`src/rtl/mcp3008_responder.sv`:
```
// SPI responder that behaves like an MCP3008 10-bit ADC on the slave side of the bus.
// SCLK/CS_n/DIN are oversampled in the clk domain; every output is registered.
module mcp3008_responder #(
  parameter int N        = 10,
  parameter int CHANNELS = 8
) (
  input  logic                  clk,
  input  logic                  reset,
  input  logic                  SCLK,
  input  logic                  CS_n,
  input  logic                  DIN,
  output logic                  DOUT,
  output logic                  DOUT_en,
  input  logic [CHANNELS*N-1:0] chan_data,
  output logic                  conv_valid,
  output logic [2:0]            conv_ch,
  output logic                  conv_diff,
  output logic                  busy
);

  localparam int CNT_W = $clog2(N + 1);
  localparam logic [CNT_W-1:0] CMD_LAST  = CNT_W'(3);
  localparam logic [CNT_W-1:0] DATA_LAST = CNT_W'(N - 1);
  localparam logic [CNT_W-1:0] CNT_ZERO  = CNT_W'(0);
  localparam logic [CNT_W-1:0] CNT_ONE   = CNT_W'(1);

  typedef enum logic [2:0] {
    IDLE       = 3'd0,
    WAIT_START = 3'd1,
    CMD        = 3'd2,
    SAMPLE     = 3'd3,
    NULLB      = 3'd4,
    DATA       = 3'd5,
    TAIL       = 3'd6
  } state_t;

  state_t           state_q, state_d;
  logic [2:0]       sclk_sync_q;
  logic [2:0]       cs_sync_q;
  logic [1:0]       din_sync_q;
  logic [CNT_W-1:0] cnt_q, cnt_d;
  logic [3:0]       cmd_q, cmd_d;
  logic [N-1:0]     shift_q, shift_d;
  logic             dout_q, dout_d;
  logic             dout_en_q, dout_en_d;
  logic             busy_q, busy_d;
  logic             conv_valid_q, conv_valid_d;
  logic [2:0]       conv_ch_q, conv_ch_d;
  logic             conv_diff_q, conv_diff_d;

  logic             sclk_rise_s, sclk_fall_s, cs_rise_s, cs_low_s, din_s;
  logic [N-1:0]     ch_val_s [CHANNELS];
  logic [N-1:0]     pos_s, neg_s, sample_s;
  logic [N:0]       diff_s;

  // Two-flop synchronizers plus one delay stage for edge detection.
  always_ff @(posedge clk or posedge reset) begin
    if (reset) begin
      sclk_sync_q <= 3'b000;
      cs_sync_q   <= 3'b111;
      din_sync_q  <= 2'b00;
    end else begin
      sclk_sync_q <= {sclk_sync_q[1:0], SCLK};
      cs_sync_q   <= {cs_sync_q[1:0], CS_n};
      din_sync_q  <= {din_sync_q[0], DIN};
    end
  end

  assign sclk_rise_s = sclk_sync_q[1] & ~sclk_sync_q[2];
  assign sclk_fall_s = ~sclk_sync_q[1] & sclk_sync_q[2];
  assign cs_rise_s   = cs_sync_q[1] & ~cs_sync_q[2];
  assign cs_low_s    = ~cs_sync_q[1];
  assign din_s       = din_sync_q[1];

  for (genvar k = 0; k < CHANNELS; k++) begin : g_ch
    assign ch_val_s[k] = chan_data[k*N +: N];
  end

  // IN+ is always the addressed channel and IN- its pair partner, so D0 swaps the roles.
  always_comb begin
    pos_s  = ch_val_s[cmd_q[2:0]];
    neg_s  = ch_val_s[cmd_q[2:0] ^ 3'b001];
    diff_s = {1'b0, pos_s} - {1'b0, neg_s};
    if (cmd_q[3]) begin
      sample_s = pos_s;
    end else if (!diff_s[N]) begin
      sample_s = diff_s[N-1:0];
    end else begin
      sample_s = {N{1'b0}};
    end
  end

  // Frame sequencer: next state and next values of all registered outputs.
  always_comb begin
    state_d      = state_q;
    cnt_d        = cnt_q;
    cmd_d        = cmd_q;
    shift_d      = shift_q;
    dout_d       = dout_q;
    dout_en_d    = dout_en_q;
    busy_d       = busy_q;
    conv_valid_d = 1'b0;
    conv_ch_d    = conv_ch_q;
    conv_diff_d  = conv_diff_q;
    if (cs_rise_s) begin
      state_d   = IDLE;
      cnt_d     = CNT_ZERO;
      cmd_d     = 4'b0000;
      dout_d    = 1'b0;
      dout_en_d = 1'b0;
      busy_d    = 1'b0;
    end else begin
      case (state_q)
        IDLE: begin
          dout_d    = 1'b0;
          dout_en_d = 1'b0;
          busy_d    = 1'b0;
          if (cs_low_s) begin
            state_d = WAIT_START;
          end else begin
            state_d = IDLE;
          end
        end
        WAIT_START: begin
          if (sclk_rise_s && din_s) begin
            state_d = CMD;
            busy_d  = 1'b1;
            cnt_d   = CNT_ZERO;
            cmd_d   = 4'b0000;
          end else begin
            state_d = WAIT_START;
          end
        end
        CMD: begin
          if (sclk_rise_s) begin
            cmd_d = {cmd_q[2:0], din_s};
            if (cnt_q == CMD_LAST) begin
              state_d   = SAMPLE;
              dout_en_d = 1'b1;
              cnt_d     = CNT_ZERO;
            end else begin
              cnt_d = cnt_q + CNT_ONE;
            end
          end else begin
            state_d = CMD;
          end
        end
        SAMPLE: begin
          if (sclk_rise_s) begin
            shift_d      = sample_s;
            conv_valid_d = 1'b1;
            conv_ch_d    = cmd_q[2:0];
            conv_diff_d  = ~cmd_q[3];
            state_d      = NULLB;
          end else begin
            state_d = SAMPLE;
          end
        end
        NULLB: begin
          if (sclk_fall_s) begin
            dout_d  = 1'b0;
            cnt_d   = CNT_ZERO;
            state_d = DATA;
          end else begin
            state_d = NULLB;
          end
        end
        DATA: begin
          if (sclk_fall_s) begin
            dout_d  = shift_q[N-1];
            shift_d = {shift_q[N-2:0], 1'b0};
            if (cnt_q == DATA_LAST) begin
              state_d = TAIL;
            end else begin
              cnt_d = cnt_q + CNT_ONE;
            end
          end else begin
            state_d = DATA;
          end
        end
        TAIL: begin
          if (sclk_fall_s) begin
            dout_d = 1'b0;
          end else begin
            dout_d = dout_q;
          end
        end
        default: begin
          state_d   = IDLE;
          dout_d    = 1'b0;
          dout_en_d = 1'b0;
          busy_d    = 1'b0;
        end
      endcase
    end
  end

  // State and output registers.
  always_ff @(posedge clk or posedge reset) begin
    if (reset) begin
      state_q      <= IDLE;
      cnt_q        <= CNT_ZERO;
      cmd_q        <= 4'b0000;
      shift_q      <= {N{1'b0}};
      dout_q       <= 1'b0;
      dout_en_q    <= 1'b0;
      busy_q       <= 1'b0;
      conv_valid_q <= 1'b0;
      conv_ch_q    <= 3'b000;
      conv_diff_q  <= 1'b0;
    end else begin
      state_q      <= state_d;
      cnt_q        <= cnt_d;
      cmd_q        <= cmd_d;
      shift_q      <= shift_d;
      dout_q       <= dout_d;
      dout_en_q    <= dout_en_d;
      busy_q       <= busy_d;
      conv_valid_q <= conv_valid_d;
      conv_ch_q    <= conv_ch_d;
      conv_diff_q  <= conv_diff_d;
    end
  end

  assign DOUT       = dout_q;
  assign DOUT_en    = dout_en_q;
  assign busy       = busy_q;
  assign conv_valid = conv_valid_q;
  assign conv_ch    = conv_ch_q;
  assign conv_diff  = conv_diff_q;

endmodule
```
`config.mk`:
```
export PLATFORM = asap7
export DESIGN_NAME = mcp3008_responder
export DESIGN_NICKNAME = d
export VERILOG_FILES = /design/src/rtl/mcp3008_responder.sv
export SDC_FILE = /design/constraint.sdc
export NUM_CORES = 1
export LEC_CHECK = 0
export BUFFER_PORTS_ARGS = -buffer_cell BUFx2_ASAP7_75t_R
export CAP_MARGIN = 20
export CORE_MARGIN = 1.2
export CORE_UTILIZATION = 40
export CORNER = WC
export CTS_CLUSTER_SIZE = 10
export DETAILED_ROUTE_END_ITERATION = 10
export GPL_TIMING_DRIVEN = 0
export MAX_ROUTING_LAYER = M5
export PLACE_DENSITY = 0.66
export SLEW_MARGIN = 10
export SYNTH_ARGS = -nofsm -noshare
export SYNTH_HDL_FRONTEND = slang
export SYNTH_SLANG_ARGS = --single-unit
```
`constraint.sdc`:
```
# times in ps, capacitances in fF
create_clock -name clk -period 710 [get_ports clk]
set_input_delay 0 -clock clk [delete_from_list [all_inputs] [get_ports clk]]
set_output_delay 0 -clock clk [all_outputs]
set_load 0.5 [all_outputs]
```
-- Word-level counts from Yosys, hierarchy flattened
Cells that the tools add are included.
- ROM bits: 0
- output and inout port bits: 8
- bits in registers: 37
- latch bits: 0
- memories: 0
- memory bits (writable): 0
- word-level logic and storage cells: 114
- shift-type cells: 0
- $add $sub $neg: 2
- magnitude comparators: 2
- reduce and logical (&&, ||, !) cells: 17
- multiplexer cells: 46
- bitwise operators: 11
- $mul: 0
- equal/unequal tests: 23
- divide/modulo/power cells: 0
- operators by type and width (cell ; count):
    two-way mux 10 bit ; 8
    binary-select mux 10 bit (select 3 bit) ; 2
    two-way mux 4 bit ; 9
    one-hot mux 3 bit (7 select lines) ; 1
    one-hot mux 10 bit (2 select lines) ; 1
    two-way mux 3 bit ; 6
    inequality test 3 bit, second input constant ; 6
    one-hot mux 4 bit (4 select lines) ; 1
    AND reduction 3 bit ; 5
    two-way mux 1 bit ; 13
    subtractor 10 x 10 -> 11 bit ; 1
    OR reduction 5 bit ; 2
    equality test 3 bit, second input constant ; 3
    greater-or-equal comparator 4 bit, second input constant ; 2
    inequality test 4 bit, second input constant ; 2
    inverter 3 -> 4 bit ; 2
    one-hot mux 4 bit (2 select lines) ; 1
    equality test 3 x 2 -> 1 bit, second input constant ; 2
    inequality test 2 x 1 -> 1 bit, second input constant ; 3
    inequality test 2 bit, second input constant ; 3
    inverter 1 bit ; 6
    AND reduction 6 bit ; 1
    nonzero test 5 bit ; 1
    adder 4 x 1 -> 4 bit, second input constant ; 1
    16 further kinds ; 19

-- Longest topological paths before layout
- depth in word-level cells: 10
- mapped depth: 15
- gate-level depth less buffers: 14

-- Worst setup path before layout
Ideal clock, no wire load.
- path type: register -> register
- from: reg cmd_q[1]
- to: reg shift_q[4]
- required time: 676.0 ps
- arrival: 682.4 ps
- slack: -6.3 ps
- clock period less this slack: 716.3 ps
- cell stages (with the launch flop): 16
- path buffers: 1
- library setup time: 34.0 ps
- cells stage by stage: DFFASRHQNx1 BUFx3 AND2x2 AO21x2 OAI22x1 AO221x1 INVx1 FAx1 INVx1 MAJx2 AO21x1 AOI22x1 OA211x2 AND2x4 AND4x1 OA21x2
- word-level cells in the longest chain between the ends: 9
- elaborated cells between the ends (all ways): 13
- those cells by class: add/sub (1); mux (10); bitwise (2)
- RTL lines (element ; line ; source):
    from (decl) ; 42 ; logic [3:0] cmd_q, cmd_d;
    from (signal assigned) ; 214 ; cmd_q <= cmd_d;
    inverter 3 -> 4 bit (on tied branches) ; 81, 82 ;
    binary-select mux 10 bit (select 3 bit) (on tied branches) ; 81, 82 ;
    two-way mux 10 bit (on tied branches) (2 in a row) ; 81, 82 ;
    subtractor 10 x 10 -> 11 bit ; 83 ; diff_s = {1'b0, pos_s} - {1'b0, neg_s};
    two-way mux 10 bit ; 86 ; end else if (!diff_s[N]) begin
    two-way mux 10 bit * ; 84 ; if (cmd_q[3]) begin
    two-way mux 10 bit * ; 149 ; if (sclk_rise_s) begin
    one-hot mux 10 bit (2 select lines) * ; 113 ; case (state_q)
    to (signal assigned) ; 204 ; shift_q <= {N{1'b0}};
    to (signal assigned) ; 215 ; shift_q <= shift_d;
    to (decl) ; 43 ; logic [N-1:0] shift_q, shift_d;
Mark *: on every way between the ends. The rest lies on a longest branch, timed or not. The select of a mux whose other input is x is not followed.
A chain may end at the register's enable or synchronous reset.

-- Worst setup path after layout
- from: reg cmd_q[1]
- to: reg shift_q[5]
The elaborated chain is that of the path after synthesis.

==> impl_metrics.toml <==
[run_status]
status = "complete, but fails checks"
violations = "hold timing, setup timing"

[placement]
numPlacedInstances = 742
gp_congestion = 0.6701
port_buffers = 92
placed_cell_area_um2 = 72.03
place_hpwl_um = 1195

[floorplanning]
fp.dieH_um = 14.71
io_pins = 93
row_count = 45
core_um2 = 148.9
die_x_um = 14.71
initial_utilization = 0.4071
die_area_um2 = 216.4

[logic_synthesis]
yosysMostFrequentCell = "AO21x1"
yosys_warnings = 1
syn_area_um2 = 60.62
synth_top_area_frac = 0.2314
synth_adder_area_share = 0.01419
yosysSeqAreaShare = 0.2314
yosys-top-cells-area = "DFFASRHQNx1, AO21x1, AND2x2"
synth_area_per_cell_um2 = 0.1161
async_flop_share = 1.000
synth_xor_area_frac = 0.05051
synthSimpleGateAreaFrac = 0.3057
synth_cells = 522
synth_top_cells_by_count = "AO21x1, AND2x2, INVx1, NAND2x1, DFFASRHQNx1"
ys_ff_latch = 37
yosysUniqueCellTypes = 42
synth_comb_area_leader = "compound AO/OA/AOI/OAI gates"
synth-main-ff-cell = "DFFASRHQNx1"
synth_area_leader_cell = "DFFASRHQNx1"
synth_compound_area_frac = 0.3139

[worst_setup_path]
cp_slowest_cell = "DFFASRHQNx1"
worstPathBufferInverterCount = 4
cpPeakStageDelay_ps = 97
timing_worst_setup_path_type = "flop to flop"
startpoint_type = "flop"
cp_cell_sequence = "BUFx6f > BUFx12f > AND2x4 > AO21x1 > NAND3x1 > AND4x2 > INVx2 > FAx1 > INVx1 > MAJx2 > AO21x1 > AOI22x1 > OA211x2 > AND2x4 > AND4x1 > OA21x2"
cp_max_fo = 7
required_ps = 764
cp.arrival_ps = 773
critPathTopFamily = "compound AO/OA/AOI/OAI gates"
crit_path_end_kind = "flop"

[sta]
relSlewSlack = 0.6669
rsz0062_at_grt = "yes"
worst_pin_slew_ps = 106.6
fin_skew_ps = 8.713
finalCritPeriodShare = 1.013
min_period_ps = 719.1
setup_slack_ps = -9.050
maxSlewViolCount = 0
fin_hold_ws_ps = -0.6403
setup_viol = 7
fmax_mhz = 1391
finalHoldViolCount = 2
fin_tns_setup_ps = -28.96

[global_routing]
grt.busiest_layer = "M2"
grt_use_m2 = 0.1956
m4_usage = 0.02280
grt_pass1_wl_um = 2378
m3_usage = 0.1683
grt_pass1_vias = 5023
overflow = 0
grt_max_degree = 18
grt_util_all_layers = 0.1091

[route]
first_iter_violations = 153
avgViaCountPerCell = 6.639
drc = 0
via_count = 5185
first_pass_iters = 4
ant_nets = 0
routedWlPerCell_um = 1.858
wl_um = 1451

[final_layout]
finish.net_count = 776
layout-drive-gt1-share = 0.4573
utilization = 0.5083
final_area_um2 = 75.70
instances_no_fill = 781
area_delta_synth_final_pct = 24.87
antennaDiodeCount = 0

[job]
max_cap_violations = 0

[power_and_ir_drop]
p_leak_nw = 847.7
power.density_nw_per_um2 = 3453
peakVddDrop_uv = 957.9

[clock_tree]
cts.clk_slew.worst_paths_ps = 39
insertion_delay_ps = 84
cts_root_buf = "BUFx4"
numCtsBuffers = 5
cts_tree = "done"
cts_sinks = 37
cts_max_path_buffers = 2
htreeDepth = 2

[worst_hold_path]
min_path_type = "input pin to asynchronous set/reset pin"
## sequential cells by signal (all words and copies together), names as in the netlist, 2 cells and up
register,flops
cmd_q,4
conv_ch,3
cs_sync_q,3
cnt_q,4
din_sync_q,2
sclk_sync_q,3
state_q,3
shift_q,10
## metrics by stage
stage	setup slack [ps]	power (mW)
after detailed placement	-61.46	0.2242
after global placement	-62.07	0.2220
after CTS	-3.815	0.2612
final	-9.050	0.2614
after global routing	-35.38	0.2730
after floorplan	-3.347	0.1977
## kinds of logic (layout without fill, tap and decap cells)
logic type | count (synthesis) | count (layout)
compound gates | 172 | 172
simple gates | 202 | 203
flops | 37 | 37
buf+inv | 85 | 217
other cells | 1 | 37
xor+xnor | 19 | 19
fa+ha+maj | 6 | 6
## final timing paths
path                                      from              to  slack (ps)  depth (start not counted)
worst min-delay path                     reset        cnt_q[1]        -0.6                          5
min in group clk                          SCLK  sclk_sync_q[0]          20                          5
max in group asynchronous                reset    cs_sync_q[0]         618                          6
worst max-delay path                  cmd_q[1]      shift_q[5]          -9                         16
worst max register to register        cmd_q[1]      shift_q[5]          -9                         16
worst min register to register  sclk_sync_q[0]  sclk_sync_q[1]          67                          1
## power breakdown
group | leakage, nW | switching [mW] | internal [mW] | total [mW]
clock network | 14.0 | 0.0171 | 0.0147 | 0.0318
registers | 80.7 | 0.00747 | 0.0563 | 0.0638
logic | 753 | 0.0758 | 0.0892 | 0.166
total | 848 | 0.100 | 0.160 | 0.261
## worst min-delay path, delay by kind of cell
family                 cells  cell delay [ps]
buffers and inverters      5              123
## routing by layer
| layer | part of all wire | wire (um) |
|---|---|---|
| M2 | 0.41 | 593 |
| M6 | 0 | 0 |
| M3 | 0.48 | 698 |
| M4 | 0.082 | 119 |
| M7 | 0 | 0 |
| M5 | 0.028 | 41 |
## layout by cell type, fill, tap and decap left out, types with 9 or more instances in the layout
cell type,count
TIEHIx1,37
AO32x1,9
OA21x2,24
OR3x1,30
NAND2x1,39
AO21x1,57
AOI21x1,20
OA211x2,17
DFFASRHQNx1,37
AND3x1,30
AND2x2,52
BUFx2,141
INVx1,49
OAI21x1,19
OR2x2,15
NOR2x1,15
XOR2x2,10
## cell type report
cell class	instances	area (um2)
fillers	847	73.24
multi-input cells	400	41.70
flip-flops and latches	37	14.03
repair buffers	124	9.404
plain buffers	32	3.091
well taps	90	2.624
inverters	53	2.391
tie cells	37	1.618
clock buffers	6	0.6853
clock inverters	2	0.1604
## timing repair
action	in CTS	in global routing
setup buffers	12	3
pin swaps	9	9
hold buffers	15	0
hold endpoints to repair	23	0
gates cloned	1	0
endpoints found under the setup margin	10	10
gates resized for setup	8	1
Note: power is estimated with default switching activity, not from simulation.
